## src/rtl/lsu_pkg.sv

```systemverilog
// Shared types and helpers for the load/store unit: FSM states, RV64 funct3
// codes, size-to-strobe table and operand legality checks.
package lsu_pkg;

  typedef enum logic [1:0] {
    IDLE     = 2'd0,
    REQ      = 2'd1,
    WAIT_RSP = 2'd2,
    DONE     = 2'd3
  } lsu_state_e;

  localparam logic [2:0] F3_B  = 3'b000;
  localparam logic [2:0] F3_H  = 3'b001;
  localparam logic [2:0] F3_W  = 3'b010;
  localparam logic [2:0] F3_D  = 3'b011;
  localparam logic [2:0] F3_BU = 3'b100;
  localparam logic [2:0] F3_HU = 3'b101;
  localparam logic [2:0] F3_WU = 3'b110;

  // Byte-enable pattern for an access at offset 0; funct3[1:0] encodes size.
  function automatic logic [7:0] size_strb(input logic [1:0] sz);
    logic [7:0] s;
    case (sz)
      2'd0:    s = 8'h01;
      2'd1:    s = 8'h03;
      2'd2:    s = 8'h0F;
      default: s = 8'hFF;
    endcase
    return s;
  endfunction

  function automatic logic f3_illegal(input logic is_store, input logic [2:0] f3);
    return is_store ? f3[2] : (f3 == 3'b111);
  endfunction

  function automatic logic misaligned(input logic [1:0] sz, input logic [2:0] off);
    logic m;
    case (sz)
      2'd1:    m = off[0];
      2'd2:    m = |off[1:0];
      2'd3:    m = |off;
      default: m = 1'b0;
    endcase
    return m;
  endfunction

endpackage

```

## src/rtl/lsu_load_align.sv

```systemverilog
// Combinational load data path: selects the addressed bytes of a doubleword
// and sign/zero-extends them according to funct3.
module lsu_load_align
  import lsu_pkg::*;
#(
  parameter int XLEN = 64
) (
  input  logic [XLEN-1:0] rdata,
  input  logic [2:0]      offset,
  input  logic [2:0]      funct3,
  output logic [XLEN-1:0] data
);

  logic [XLEN-1:0] sh;

  always_comb begin
    sh   = rdata >> {offset, 3'b000};
    data = sh;
    case (funct3)
      F3_B:    data = {{(XLEN-8){sh[7]}}, sh[7:0]};
      F3_H:    data = {{(XLEN-16){sh[15]}}, sh[15:0]};
      F3_W:    data = {{(XLEN-32){sh[31]}}, sh[31:0]};
      F3_D:    data = sh;
      F3_BU:   data = {{(XLEN-8){1'b0}}, sh[7:0]};
      F3_HU:   data = {{(XLEN-16){1'b0}}, sh[15:0]};
      F3_WU:   data = {{(XLEN-32){1'b0}}, sh[31:0]};
      default: data = sh;
    endcase
  end

endmodule

```

## src/rtl/lsu_mem_initiator.sv

```systemverilog
// Load/store unit memory initiator: one valid/ready request per core memory op,
// valid-only response, extended load data back to the core.
// Optional response watchdog enabled by defining LSU_TIMEOUT_EN.
module lsu_mem_initiator
  import lsu_pkg::*;
#(
  parameter int XLEN           = 64,
  parameter int TIMEOUT_CYCLES = 255
) (
  input  logic            clk,
  input  logic            reset,
  input  logic            memread,
  input  logic            memwrite,
  input  logic [2:0]      funct3,
  input  logic [XLEN-1:0] alu_result,
  input  logic [XLEN-1:0] rs2,
  output logic            busy,
  output logic            done,
  output logic [XLEN-1:0] load_data,
  output logic            fault_misaligned,
  output logic            fault_illegal,
  output logic            fault_timeout,
  output logic            mem_req_valid,
  input  logic            mem_req_ready,
  output logic [XLEN-1:0] mem_addr,
  output logic            mem_we,
  output logic [XLEN-1:0] mem_wdata,
  output logic [7:0]      mem_wstrb,
  input  logic            mem_rsp_valid,
  input  logic [XLEN-1:0] mem_rdata
);

  lsu_state_e      state_q, state_d;
  logic [XLEN-1:0] addr_q, addr_d;
  logic [XLEN-1:0] wdata_q, wdata_d;
  logic [XLEN-1:0] load_data_q, load_data_d;
  logic [2:0]      f3_q, f3_d;
  logic            we_q, we_d;
  logic            busy_q, busy_d;
  logic            done_q, done_d;
  logic            req_vld_q, req_vld_d;
  logic            mis_q, mis_d;
  logic            ill_q, ill_d;
  logic            expired;
  logic [XLEN-1:0] aligned;

`ifdef LSU_TIMEOUT_EN
  localparam int CNT_W = ($clog2(TIMEOUT_CYCLES + 1) > 8) ? $clog2(TIMEOUT_CYCLES + 1) : 8;
  logic [CNT_W-1:0] cnt_q, cnt_d;
  logic             to_q, to_d;
`else
  logic unused_cfg;
  assign unused_cfg = (TIMEOUT_CYCLES == 0);
`endif

  lsu_load_align #(.XLEN(XLEN)) u_align (
    .rdata  (mem_rdata),
    .offset (addr_q[2:0]),
    .funct3 (f3_q),
    .data   (aligned)
  );

  always_comb begin
    state_d     = state_q;
    addr_d      = addr_q;
    wdata_d     = wdata_q;
    f3_d        = f3_q;
    we_d        = we_q;
    load_data_d = load_data_q;
    mis_d       = 1'b0;
    ill_d       = 1'b0;
    expired     = 1'b0;
`ifdef LSU_TIMEOUT_EN
    to_d  = 1'b0;
    cnt_d = cnt_q;
    if (state_q == REQ || state_q == WAIT_RSP) begin
      cnt_d   = cnt_q + 1'b1;
      expired = (cnt_q == CNT_W'(TIMEOUT_CYCLES - 1));
    end
`endif
    case (state_q)
      IDLE: begin
        if (memread | memwrite) begin
          addr_d  = alu_result;
          wdata_d = rs2;
          f3_d    = funct3;
          we_d    = memwrite;
          if (f3_illegal(memwrite, funct3)) begin
            state_d = DONE;
            ill_d   = 1'b1;
          end else if (misaligned(funct3[1:0], alu_result[2:0])) begin
            state_d = DONE;
            mis_d   = 1'b1;
          end else begin
            state_d = REQ;
`ifdef LSU_TIMEOUT_EN
            cnt_d   = '0;
`endif
          end
        end
      end
      REQ: begin
        if (expired) begin
          state_d = DONE;
`ifdef LSU_TIMEOUT_EN
          to_d    = 1'b1;
`endif
        end else if (req_vld_q && mem_req_ready) begin
          state_d = WAIT_RSP;
        end
      end
      WAIT_RSP: begin
        if (expired) begin
          state_d = DONE;
`ifdef LSU_TIMEOUT_EN
          to_d    = 1'b1;
`endif
        end else if (mem_rsp_valid) begin
          state_d = DONE;
          if (!we_q) load_data_d = aligned;
        end
      end
      DONE:    state_d = IDLE;
      default: state_d = IDLE;
    endcase
    // Status outputs are registered off the next state so they line up with it.
    busy_d    = (state_d != IDLE);
    done_d    = (state_d == DONE);
    req_vld_d = (state_d == REQ);
  end

  always_ff @(posedge clk) begin
    if (reset) begin
      state_q     <= IDLE;
      addr_q      <= '0;
      wdata_q     <= '0;
      f3_q        <= '0;
      we_q        <= 1'b0;
      load_data_q <= '0;
      busy_q      <= 1'b0;
      done_q      <= 1'b0;
      req_vld_q   <= 1'b0;
      mis_q       <= 1'b0;
      ill_q       <= 1'b0;
`ifdef LSU_TIMEOUT_EN
      cnt_q       <= '0;
      to_q        <= 1'b0;
`endif
    end else begin
      state_q     <= state_d;
      addr_q      <= addr_d;
      wdata_q     <= wdata_d;
      f3_q        <= f3_d;
      we_q        <= we_d;
      load_data_q <= load_data_d;
      busy_q      <= busy_d;
      done_q      <= done_d;
      req_vld_q   <= req_vld_d;
      mis_q       <= mis_d;
      ill_q       <= ill_d;
`ifdef LSU_TIMEOUT_EN
      cnt_q       <= cnt_d;
      to_q        <= to_d;
`endif
    end
  end

  assign busy             = busy_q;
  assign done             = done_q;
  assign load_data        = load_data_q;
  assign fault_misaligned = mis_q;
  assign fault_illegal    = ill_q;
`ifdef LSU_TIMEOUT_EN
  assign fault_timeout    = to_q;
`else
  assign fault_timeout    = 1'b0;
`endif

  // Request fields are only driven while the request is outstanding.
  assign mem_req_valid = req_vld_q;
  assign mem_addr      = req_vld_q ? {addr_q[XLEN-1:3], 3'b000} : '0;
  assign mem_we        = req_vld_q & we_q;
  assign mem_wdata     = req_vld_q ? (wdata_q << {addr_q[2:0], 3'b000}) : '0;
  assign mem_wstrb     = (req_vld_q & we_q) ? (size_strb(f3_q[1:0]) << addr_q[2:0]) : 8'h00;

endmodule

```

## config.mk

```make
export PLATFORM = asap7
export DESIGN_NAME = lsu_mem_initiator
export DESIGN_NICKNAME = d
export VERILOG_FILES = /design/src/rtl/lsu_pkg.sv /design/src/rtl/lsu_load_align.sv /design/src/rtl/lsu_mem_initiator.sv
export SDC_FILE = /design/constraint.sdc
export NUM_CORES = 1
export LEC_CHECK = 0
export BUFFER_PORTS_ARGS = -buffer_cell BUFx2_ASAP7_75t_R
export CAP_MARGIN = 10
export CORE_MARGIN = 1
export CORE_UTILIZATION = 55
export CORNER = TC
export CTS_BUF_LIST = BUFx8_ASAP7_75t_R BUFx16f_ASAP7_75t_R
export CTS_CLUSTER_DIAMETER = 5
export CTS_CLUSTER_SIZE = 24
export DETAILED_ROUTE_END_ITERATION = 12
export GPL_TIMING_DRIVEN = 0
export PLACE_DENSITY = 0.83
export REMOVE_ABC_BUFFERS = 1
export SETUP_SLACK_MARGIN = 30.0
export SLEW_MARGIN = 20
export SYNTH_ARGS = -nofsm -noshare
export SYNTH_HDL_FRONTEND = slang
export SYNTH_HIERARCHICAL = 1
export SYNTH_MINIMUM_KEEP_SIZE = 0
export SYNTH_SLANG_ARGS = --single-unit
```

## constraint.sdc

```tcl
# times in ps, capacitances in fF
create_clock -name clk -period 485 [get_ports clk]
set_input_delay 24.25 -clock clk [delete_from_list [all_inputs] [get_ports clk]]
set_output_delay 24.25 -clock clk [all_outputs]
set_load 1 [all_outputs]
```

== Word level (Yosys, flattened, before mapping) ==
Index checks and enable logic that the tools add are counted.

* Equality and inequality tests: 16
* Shift-type cells: 3
* Muxes and demuxes: 18
* Bitwise gates (word level): 5
* Reduce and logical (&&, ||, !) cells: 11

{| class="wikitable"
|+ Operator list
! kind !! count
|-
| $pmux W64 S6 || 1
|-
| $mux W64 || 2
|-
| $shl A64 B6 Y64 || 1
|-
| $shr A64 B6 Y64 || 1
|-
| $pmux W8 S3 || 1
|-
| $eq A2 B2 Y1 const B || 6
|-
| $eq A3 B3 Y1 const B || 4
|-
| $mux W2 || 5
|-
| $eq A2 B1 Y1 const B || 4
|-
| $mux W8 || 1
|-
| $pmux W2 S4 || 1
|-
| $shl A8 B3 Y8 || 1
|-
| $mux W1 || 6
|-
| $reduce_or A3 Y1 || 2
|-
| $logic_not A2 Y1 || 2
|-
| $reduce_or A4 Y1 || 1
|-
| $eq A3 B1 Y1 const B || 1
|-
| $eq A3 B2 Y1 const B || 1
|-
| $logic_not A3 Y1 || 1
|-
| $not A1 Y1 || 3
|-
| $pmux W1 S3 || 1
|-
| $reduce_and A3 Y1 || 1
|-
| $reduce_and A2 Y1 || 1
|-
| $reduce_bool A2 Y1 || 1
|-
| 4 further kinds || 4
|}

* Flip-flop bits (word level): 203
* Bits of input ports: 201
* Output and inout bits: 207
* Logic and storage cells: 64

== Logic depth before layout (Yosys ltp) ==
Gate-level depths: netlist of run 1.

* Depth after elaboration: 10
* Mapped depth: 13
* Depth with buffers taken out: 7

== Cells and area by module ==
Netlist of run 1, hierarchy kept.

{| class="wikitable"
|+ Modules (own cells, without submodules)
! module !! times used !! cells each !! area an instance (µm²) !! seq. area each (µm²)
|-
| lsu_mem_initiator || 1 || 1,219 || 150.524 || 59.195
|-
| lsu_load_align || 1 || 427 || 42.253 || 0.000
|}

== Worst setup path after synthesis of run 1 ==
No wires, ideal clock.

* Path kind: reg-to-reg
* From: register addr_q[0]
* To: register load_data_q[2] (netlist: load_data[2])
* Library setup time: 20.2 ps
* Arrival: 369.1 ps
* Required time: 464.8 ps
* Slack: 95.7 ps
* Stages on the path, launching flop included: 12
* Buffers on the path: 5
* Clock period less this slack: 389.3 ps
* Cell sequence: DFFHQNx1 > INVx1 > BUFx2 > BUFx2 > INVx2 > BUFx3 > BUFx2 > BUFx2 > OA211x2 > AO21x1 > OAI21x1 > OA211x2

* Word-level cells in the longest chain between the ends: 2

{| class="wikitable"
|+ Ends and longest elaborated chain
! what !! line !! text
|-
| from (decl) || lsu_mem_initiator.sv:34 || <nowiki>logic [XLEN-1:0] addr_q, addr_d;</nowiki>
|-
| from (signal assigned) || lsu_mem_initiator.sv:151 || <nowiki>addr_q <= addr_d;</nowiki>
|-
| $shr A64 B6 Y64 || lsu_load_align.sv:17 || <nowiki>sh = rdata >> {offset, 3'b000};</nowiki>
|-
| $pmux W64 S6 || lsu_load_align.sv:19 || <nowiki>case (funct3)</nowiki>
|-
| via aligned[2] || lsu_mem_initiator.sv:45 || <nowiki>logic [XLEN-1:0] aligned;</nowiki>
|-
| to (signal assigned) || lsu_mem_initiator.sv:155 || <nowiki>load_data_q <= load_data_d;</nowiki>
|-
| to (decl) || lsu_mem_initiator.sv:36 || <nowiki>logic [XLEN-1:0] load_data_q, load_data_d;</nowiki>
|}

The timed path passes the listed nets, and every way through them passes these cells.
A chain may end at the register's enable or synchronous reset.

== Worst setup path in the final report of run 1 ==
* From: register addr_q[0]
* To: register load_data_q[44] (netlist: load_data[44])

Same word-level chain as after synthesis.

==> impl_metrics.toml, run 1 <==
[outcome]
status = "finished clean"

[cells_and_area]
diodes = 0
final_nets = 2422
layout-drive-gt1-share_pct = 57.6
fillers = 1585
area.growth.synth_to_final_pct = 31.2
stdcell_area_um2 = 253
seqCellArea_um2 = 59.3
final_util_pct = 72.7
final_common_cell = "BUFx2"
mostFrequentLayoutCells = "639 x BUFx2, 274 x OA211x2, 264 x NAND2x1, 199 x DFFHQNx1, 146 x INVx1"
multi_input_area_um2 = 114

[die]
rows = 69
die-width_um = 20.7
io_pins = 408
core_area_um2 = 348
die_area_um2 = 429
initial_core_util_pct = 55.4
die_h_um = 20.7

[sta]
finalHoldViolations = 0
period_minus_slack_ps = 445
max_freq_mhz = 2250
fin_setup_tns_ps = 0
finalCritPeriodShare_pct = 91.8
tightest_slew_ps = 196
finalMaxSlewViolations = 0
finalWorstSetupSlack_ps = 39.9
rsz0062_at_grt = "true"
clock_skew_ps = 5.97
worst_slew_margin_rel_pct = 38.6
finalSetupViolCount = 0

[routing]
antenna_left = 0
post_drt_wl_per_cell_um = 2.40
drt_pre_antenna_iters = 4
drc = 0
wl_m2_um = 1800
routed_wl_um = 5720
m4WireLength_um = 966
via_per_inst = 7.69
num_vias = 18300
wl_m3_um = 2720
first_iter_violations = 420

[global_routing]
first_global_vias = 16800
grt_start_max_net_pins = 67
grt_remaining_overflow = 0
grt_pass1_wl_um = 8660
grt_usage_pct = 15.3

[synthesis]
ys_top_cells_by_area = "DFFHQNx1 31%, OA211x2 17%, NAND2x1 12%, BUFx2 4.7%, AND2x2 4.5%"
synth_top_cell_area_share_pct = 30.7
netlist_instances = 1646
synth_ff_type = "DFFHQNx1"
syn_area_um2 = 193
ys.warnings.count = 33
synthArstFlopShare_pct = 0
synthDistinctLibCells = 37
ys_seq_area_share_pct = 30.7
yosysTopAreaCell = "DFFHQNx1"
syn_avg_cell_area_um2 = 0.117
ys_ff_latch = 203

[setup_path]
cp.required_ps = 556
worstSetupStartpointType = "flip-flop"
crit_fanout = 53
worstSetupPathType = "reg -> reg"
end_kind = "flip-flop"
critical_path_arrival_ps = 516

[power]
ir_worst_vdd_uv = 2940
power.leakage_nw = 244
p_per_area_nw_per_um2 = 8670

[clocking]
cts_max_path_buffers = 3
clk_latency_ps = 81
clk_pin_slew_ps = 15
clockRootBuffer = "BUFx8"
cts_buffers = 36
h-tree-depth = 2
cts.sinks = 203
cts_tree = "built"

[placed_design]
post-place-ws_ps = -77.1
gp_congestion = 0.582
placed_area_um2 = 224
dp_hpwl_um = 3640
port-buffer-count = 403

[job]
max-cap-violations = 0

[worst_hold_path]
hold_class = "in -> reg"
[critical path, cell delays in order, from the launching register on]
cell and delay, ps:
DFFHQNx3 75, CKINVDCx8 27, BUFx24 43, AND2x2 35
AO221x1 34, AND5x2 45, BUFx6f 30, BUFx6f 26
BUFx6f 25, OR4x1 39, OA211x2 32
[cell type report]
| type | instances | share of cell area [%] |
|---|---|---|
| inverter | 153 | 3.18 |
| tap | 138 | 1.59 |
| clock inverter | 21 | 0.830 |
| timing repair buffer | 697 | 22.7 |
| tie | 4 | 0.0692 |
| multi-input combinational | 1125 | 45.0 |
| sequential | 203 | 23.4 |
| timing repair inverter | 1 | 0.0461 |
| clock buffer | 42 | 3.08 |
[sequential cells by signal, summed over array words and instances (netlist names)]
name and flops:
addr_q 64, busy 1, done 1, f3_q 3
fault_illegal 1, fault_misaligned 1, load_data 64, mem_req_valid 1
state_q 2, wdata_q 64, we_q 1
[routing by layer]
metal,GRT usage [%],part of all wire (%)
M7,0,0
M6,0,0
M5,3.94,4.1
M4,7.43,17
M3,31.0,48
M2,32.7,31
[synthesized netlist by cell type (21+ instances only)]
library cell	number
OA211x2	274
NAND2x1	264
DFFHQNx1	203
INVx1	151
BUFx2	123
AND2x2	99
NOR2x1	77
OR2x2	72
AO21x1	68
OA21x2	55
OR4x1	34
AND3x1	33
AO32x1	32
BUFx3	32
AO22x1	26
AOI21x1	21
[logic make-up after synthesis]
family	synth area share (%)
AND/OR/NAND/NOR	28.2
other	0.0227
AO/OA/AOI/OAI	30.7
buffers and inverters	10.3
flip-flops	30.7
[where the power goes]
group	total (W)	switching, W	internal [W]
clock	0.000570	0.000237	0.000333
combinational	0.000934	0.000448	0.000486
sequential	0.000689	0.0000709	0.000618
[stage by stage]
step	hold slack [ps]	instances	total power, W
6_report	2.69	2384	0.00219
5_1_grt	2.00	2384	0.00225
4_1_cts	0.526	2383	0.00217
3_5_place_dp	50.6	2079	0.00157
3_3_place_gp	46.4	2026	0.00166
2_1_floorplan	19.0	1485	0.00146
[path summary, 6_finish.rpt]
kind,cells past startpoint,endpoint,slack [ps],startpoint
worst max-delay path,10,load_data[44],40,addr_q[0]
worst min-delay path,4,state_q[1],3,reset
worst max register to register,10,load_data[44],40,addr_q[0]
worst min register to register,2,load_data[15],83,load_data[15]
[what timing repair did]
item / 4_1_cts / 5_1_grt
gates cloned: 0 / 1
pin swaps: 0 / 0
setup buffers: 5 / 0
hold endpoints to repair: 135 / 0
setup endpoints to repair: 106 / 32
gates resized for setup: 21 / 10
hold buffers: 236 / 0
No activity file was read; power rests on OpenSTA's default activity.
==> run 2, diff against run 1 <==
--- a/config.mk
+++ b/config.mk
@@ -8,14 +8,14 @@
 export BUFFER_PORTS_ARGS = -buffer_cell BUFx2_ASAP7_75t_R
 export CAP_MARGIN = 10
 export CORE_MARGIN = 1
-export CORE_UTILIZATION = 55
+export CORE_UTILIZATION = 56
 export CORNER = TC
-export CTS_BUF_LIST = BUFx8_ASAP7_75t_R BUFx16f_ASAP7_75t_R
+export CTS_BUF_LIST = BUFx8_ASAP7_75t_R
 export CTS_CLUSTER_DIAMETER = 5
 export CTS_CLUSTER_SIZE = 24
 export DETAILED_ROUTE_END_ITERATION = 12
 export GPL_TIMING_DRIVEN = 0
-export PLACE_DENSITY = 0.83
+export PLACE_DENSITY = 0.85
 export REMOVE_ABC_BUFFERS = 1
 export SETUP_SLACK_MARGIN = 30.0
 export SLEW_MARGIN = 20
==> impl_metrics.toml, run 2 (synthesis results as in run 1) <==
[cells_and_area]
final_common_cell = "BUFx2"
area.growth.synth_to_final_pct = 33.4
stdcell_area_um2 = 257
layout-drive-gt1-share_pct = 59.0
diodes = 0
final_nets = 2488
mostFrequentLayoutCells = "712 x BUFx2, 274 x OA211x2, 264 x NAND2x1, 199 x DFFHQNx1, 145 x INVx1"

[sta]
fin_setup_tns_ps = 0
tightest_slew_ps = 180
rsz0062_at_grt = "false"
max_freq_mhz = 2230
finalSetupViolCount = 0
finalMaxSlewViolations = 0
worst_slew_margin_rel_pct = 43.7
finalCritPeriodShare_pct = 92.5
period_minus_slack_ps = 449
finalHoldViolations = 0
clock_skew_ps = 7.10

[die]
core_area_um2 = 340
rows = 68
die_h_um = 20.6
io_pins = 408
die_area_um2 = 422
die-width_um = 20.6
initial_core_util_pct = 56.7

[setup_path]
end_kind = "flip-flop"
worstSetupPathType = "reg -> reg"
critical_path_arrival_ps = 530
worstSetupStartpointType = "flip-flop"
crit_fanout = 66
cp.required_ps = 567

[global_routing]
grt_usage_pct = 16.9
grt_pass1_wl_um = 9370
grt_start_max_net_pins = 76
first_global_vias = 17700
grt_remaining_overflow = 0

[routing]
drc = 0
num_vias = 19200
post_drt_wl_per_cell_um = 2.55
antenna_left = 0
drt_pre_antenna_iters = 4
m4WireLength_um = 1050
via_per_inst = 7.83
first_iter_violations = 577
wl_m2_um = 1840
wl_m3_um = 3010
routed_wl_um = 6250

[power]
combinationalPowerShare_pct = 44.7
p_sw_w = 0.000793
power.leakage_nw = 247
internal_power_w = 0.00139
ir_worst_vdd_uv = 3210
clockPowerShare_pct = 23.6
power_switching_share_pct = 36.4
p_per_area_nw_per_um2 = 8470
pwr-share-seq_pct = 31.7

[placed_design]
dp_hpwl_um = 3670
gp_congestion = 0.585
port-buffer-count = 403
placed_area_um2 = 223

[clocking]
clk_pin_slew_ps = 18
cts_max_path_buffers = 3
cts.sinks = 203
clockRootBuffer = "BUFx8"
cts_tree = "built"
h-tree-depth = 1
clk_latency_ps = 88
cts_buffers = 31

[outcome]
status = "finished clean"

[worst_hold_path]
hold_class = "in -> reg"

[job]
max-cap-violations = 0
==> run 2: cell count changes in the layout (fill, tap and decap cells not counted), sizes merged <==
cell,previous run,this run
BUF,739,802
CKINVDC,6,8
OA31,1,2
==> run 2: worst paths after layout <==
kind                      from             to  slack [ps]  depth (start not counted)
setup / recovery     addr_q[0]  load_data[43]          36                          9
hold reg to reg   load_data[6]   load_data[6]          83                          2
setup reg to reg     addr_q[0]  load_data[43]          36                          9
hold / removal         memread           we_q           2                          5
==> run 2: layout make-up <==
| class | count | area (um2) |
|---|---|---|
| Clock buffer | 34 | 5.95 |
| Clock inverter | 24 | 3.32 |
| Fill cell | 1405 | 82.9 |
| Inverter | 153 | 7.77 |
| Multi-Input combinational cell | 1126 | 114 |
| Sequential cell | 203 | 59.3 |
| Tap cell | 136 | 3.97 |
| Tie cell | 4 | 0.175 |
| Timing Repair Buffer | 768 | 62.5 |
==> run 2: critical path, cell delays in order, from the launching register on <==
cell	delay, ps
DFFHQNx3	78
INVx6	30
BUFx24	46
CKINVDCx6p67	30
AO221x1	47
AND5x2	45
BUFx6f	31
BUFx6f	26
OR4x1	39
OA211x2	32
==> run 2: metal layers <==
layer,track usage (%),vias up,part of all wire (%)
M1,-,6967,-
M2,34.9,9856,30
M3,34.4,1988,48
M4,7.68,347,17
M5,5.68,8,5.3
M6,0,0,0.032
M7,0,-,0
==> run 2: what timing repair did <==
action                                  CTS  global route
hold buffers                            297            12
cloned                                    0             1
setup buffers                             5             0
endpoints found under the hold margin   139            12
pin swaps                                 0             1
endpoints found under the setup margin  123            56
resized for setup                        21             5
==> run 2: power by group through the flow <==
| stage | Combinational (W) | Sequential [W] | Clock (W) |
|---|---|---|---|
| after floorplan | 0.000739 | 0.000722 | 0 |
| after global placement | 0.000925 | 0.000734 | 0 |
| after detailed placement | 0.000862 | 0.000708 | 0 |
| after CTS | 0.000936 | 0.000686 | 0.000509 |
| after global routing | 0.00100 | 0.000694 | 0.000530 |
| final | 0.000974 | 0.000691 | 0.000514 |
==> run 2: metrics by stage <==
| stage | total power [W] | hold WS (ps) | utilization, % | worst slack, ps | instances |
|---|---|---|---|---|---|
| floorplan | 0.00146 | 19.0 | - | -867 | 1485 |
| global placement | 0.00166 | 46.0 | 62.7 | -1249 | 2024 |
| detailed placement | 0.00157 | 50.0 | 65.7 | -114 | 2075 |
| CTS | 0.00213 | 0.0142 | 75.1 | 34.5 | 2435 |
| global route | 0.00223 | 0.366 | 75.6 | 30.0 | 2448 |
| finish | 0.00218 | 2.19 | 75.6 | 36.5 | 2448 |
==> run 3, diff against run 2 <==
--- a/config.mk
+++ b/config.mk
@@ -7,15 +7,17 @@
 export LEC_CHECK = 0
 export BUFFER_PORTS_ARGS = -buffer_cell BUFx2_ASAP7_75t_R
 export CAP_MARGIN = 10
+export CELL_PAD_IN_SITES_DETAIL_PLACEMENT = 1
+export CELL_PAD_IN_SITES_GLOBAL_PLACEMENT = 1
 export CORE_MARGIN = 1
-export CORE_UTILIZATION = 56
+export CORE_UTILIZATION = 42
 export CORNER = TC
 export CTS_BUF_LIST = BUFx8_ASAP7_75t_R
 export CTS_CLUSTER_DIAMETER = 5
 export CTS_CLUSTER_SIZE = 24
 export DETAILED_ROUTE_END_ITERATION = 12
 export GPL_TIMING_DRIVEN = 0
-export PLACE_DENSITY = 0.85
+export PLACE_DENSITY_LB_ADDON = 0.1
 export REMOVE_ABC_BUFFERS = 1
 export SETUP_SLACK_MARGIN = 30.0
 export SLEW_MARGIN = 20
==> impl_metrics.toml, run 3 (synthesis results as in run 1) <==
[outcome]
status = "finished clean"

[die]
die_area_um2 = 549
initial_core_util_pct = 42.3
core_area_um2 = 456
io_pins = 408
rows = 79
die_h_um = 23.4
die-width_um = 23.4

[routing]
first_iter_violations = 481
via_per_inst = 7.48
wl_m2_um = 2390
drt_pre_antenna_iters = 5
num_vias = 18200
m4WireLength_um = 680
wl_m3_um = 3110
post_drt_wl_per_cell_um = 2.69
drc = 0
antenna_left = 0
routed_wl_um = 6570

[clocking]
cts_max_path_buffers = 3
clk_latency_ps = 83
cts_tree = "built"
cts.sinks = 203
clk_pin_slew_ps = 17
clockRootBuffer = "BUFx8"
h-tree-depth = 2
cts_buffers = 40

[placed_design]
port-buffer-count = 403
gp_congestion = 0.554
dp_hpwl_um = 4140
post-place-ws_ps = -171

[global_routing]
grt_start_max_net_pins = 67
first_global_vias = 17500
grt_remaining_overflow = 0
grt_pass1_wl_um = 9800
grt_usage_pct = 14.0

[cells_and_area]
multi_input_area_um2 = 114
diodes = 0
mostFrequentLayoutCells = "643 x BUFx2, 274 x OA211x2, 264 x NAND2x1, 199 x DFFHQNx1, 145 x INVx1"
final_common_cell = "BUFx2"
area.growth.synth_to_final_pct = 33.8
fillers = 3530
seqCellArea_um2 = 59.3
final_nets = 2456
layout-drive-gt1-share_pct = 58.5

[power]
finalPower_w = 0.00225
power.leakage_nw = 252
ir_worst_vdd_uv = 3960
p_per_area_nw_per_um2 = 8720

[setup_path]
worstSetupStartpointType = "flip-flop"
crit_chain = "BUFx16f, BUFx16f, CKINVDCx16, BUFx24, AND2x2, OA211x2, AO21x2, NOR3x2, BUFx6f, BUFx12f, BUFx12f, BUFx12f, OR4x1, OA211x2"
critPathTopFamily = "buffers and inverters"
cp_num_buf_inv = 8
crit_fanout = 31
cp.required_ps = 561
worstSetupPathType = "reg -> reg"
critical_path_arrival_ps = 521
cpPeakStageDelay_ps = 74
slowest_stage = "DFFHQNx3"
critPathMostFrequentCell = "BUFx12f"
end_kind = "flip-flop"

[sta]
clock_skew_ps = 5.53
rsz0062_at_grt = "false"
period_minus_slack_ps = 444
finalSetupViolCount = 0
worst_slew_margin_rel_pct = 38.6
finalMaxSlewViolations = 0
finalWorstSetupSlack_ps = 40.8
max_freq_mhz = 2250
finalCritPeriodShare_pct = 91.6
finalHoldViolations = 0
tightest_slew_ps = 196

[job]
max-cap-violations = 0

[worst_hold_path]
hold_class = "in -> reg"
[run 3: worst min-delay path, cell delays in order]
cell and delay (ps):
BUFx2 15, BUFx2 17, BUFx2 17, OA211x2 30
[run 3: cell type report]
cell class / count / share of cell area [%]
clock inverters: 22 / 0.673
repair buffers: 724 / 23.7
well taps: 158 / 1.79
flip-flops and latches: 203 / 23.0
clock buffers: 46 / 3.12
tie cells: 4 / 0.0678
repair inverters: 3 / 0.136
multi-input cells: 1126 / 44.3
inverters: 153 / 3.17
[run 3: routing by layer]
metal	global-route usage (%)	share of wire [%]	up-vias
M1	-	-	6904
M2	29.7	36	9853
M3	28.0	47	1151
M4	5.21	10	318
M5	5.38	5.8	6
M6	0	0.091	2
M7	0	0.015	-
[run 3: power by group]
part           switching (W)  internal (W)  total (W)
clock               0.000240      0.000337   0.000577
combinational       0.000469      0.000515   0.000984
sequential         0.0000688      0.000619   0.000688
[run 3: timing repair]
action | 4_1_cts | 5_1_grt
hold buffers | 240 | 0
endpoints found under the hold margin | 138 | 0
endpoints found under the setup margin | 131 | 45
pin swaps | 3 | 4
gates cloned | 10 | 1
gates resized for setup | 62 | 5
setup buffers | 14 | 7
[run 3: path summary, 6_finish.rpt]
kind,cells after the start,slack (ps),to,from
worst max-delay path,14,41,load_data[44],addr_q[0]
worst max register to register,14,41,load_data[44],addr_q[0]
worst min-delay path,4,5,addr_q[51],alu_result[51]
worst min register to register,2,82,wdata_q[59],wdata_q[59]
[run 3: metrics by stage]
stage                     TNS [ps]  util, %  instance area, um2  hold WS, ps  instances
final                            0     56.6                 258         4.90       2439
after global placement     -204988     46.9                 214         47.0       2046
after CTS                        0     56.3                 257        0.818       2431
after floorplan            -126571        -                 180         19.0       1485
after detailed placement     -7553     49.2                 224         51.4       2099
after global routing             0     56.6                 258        0.143       2439
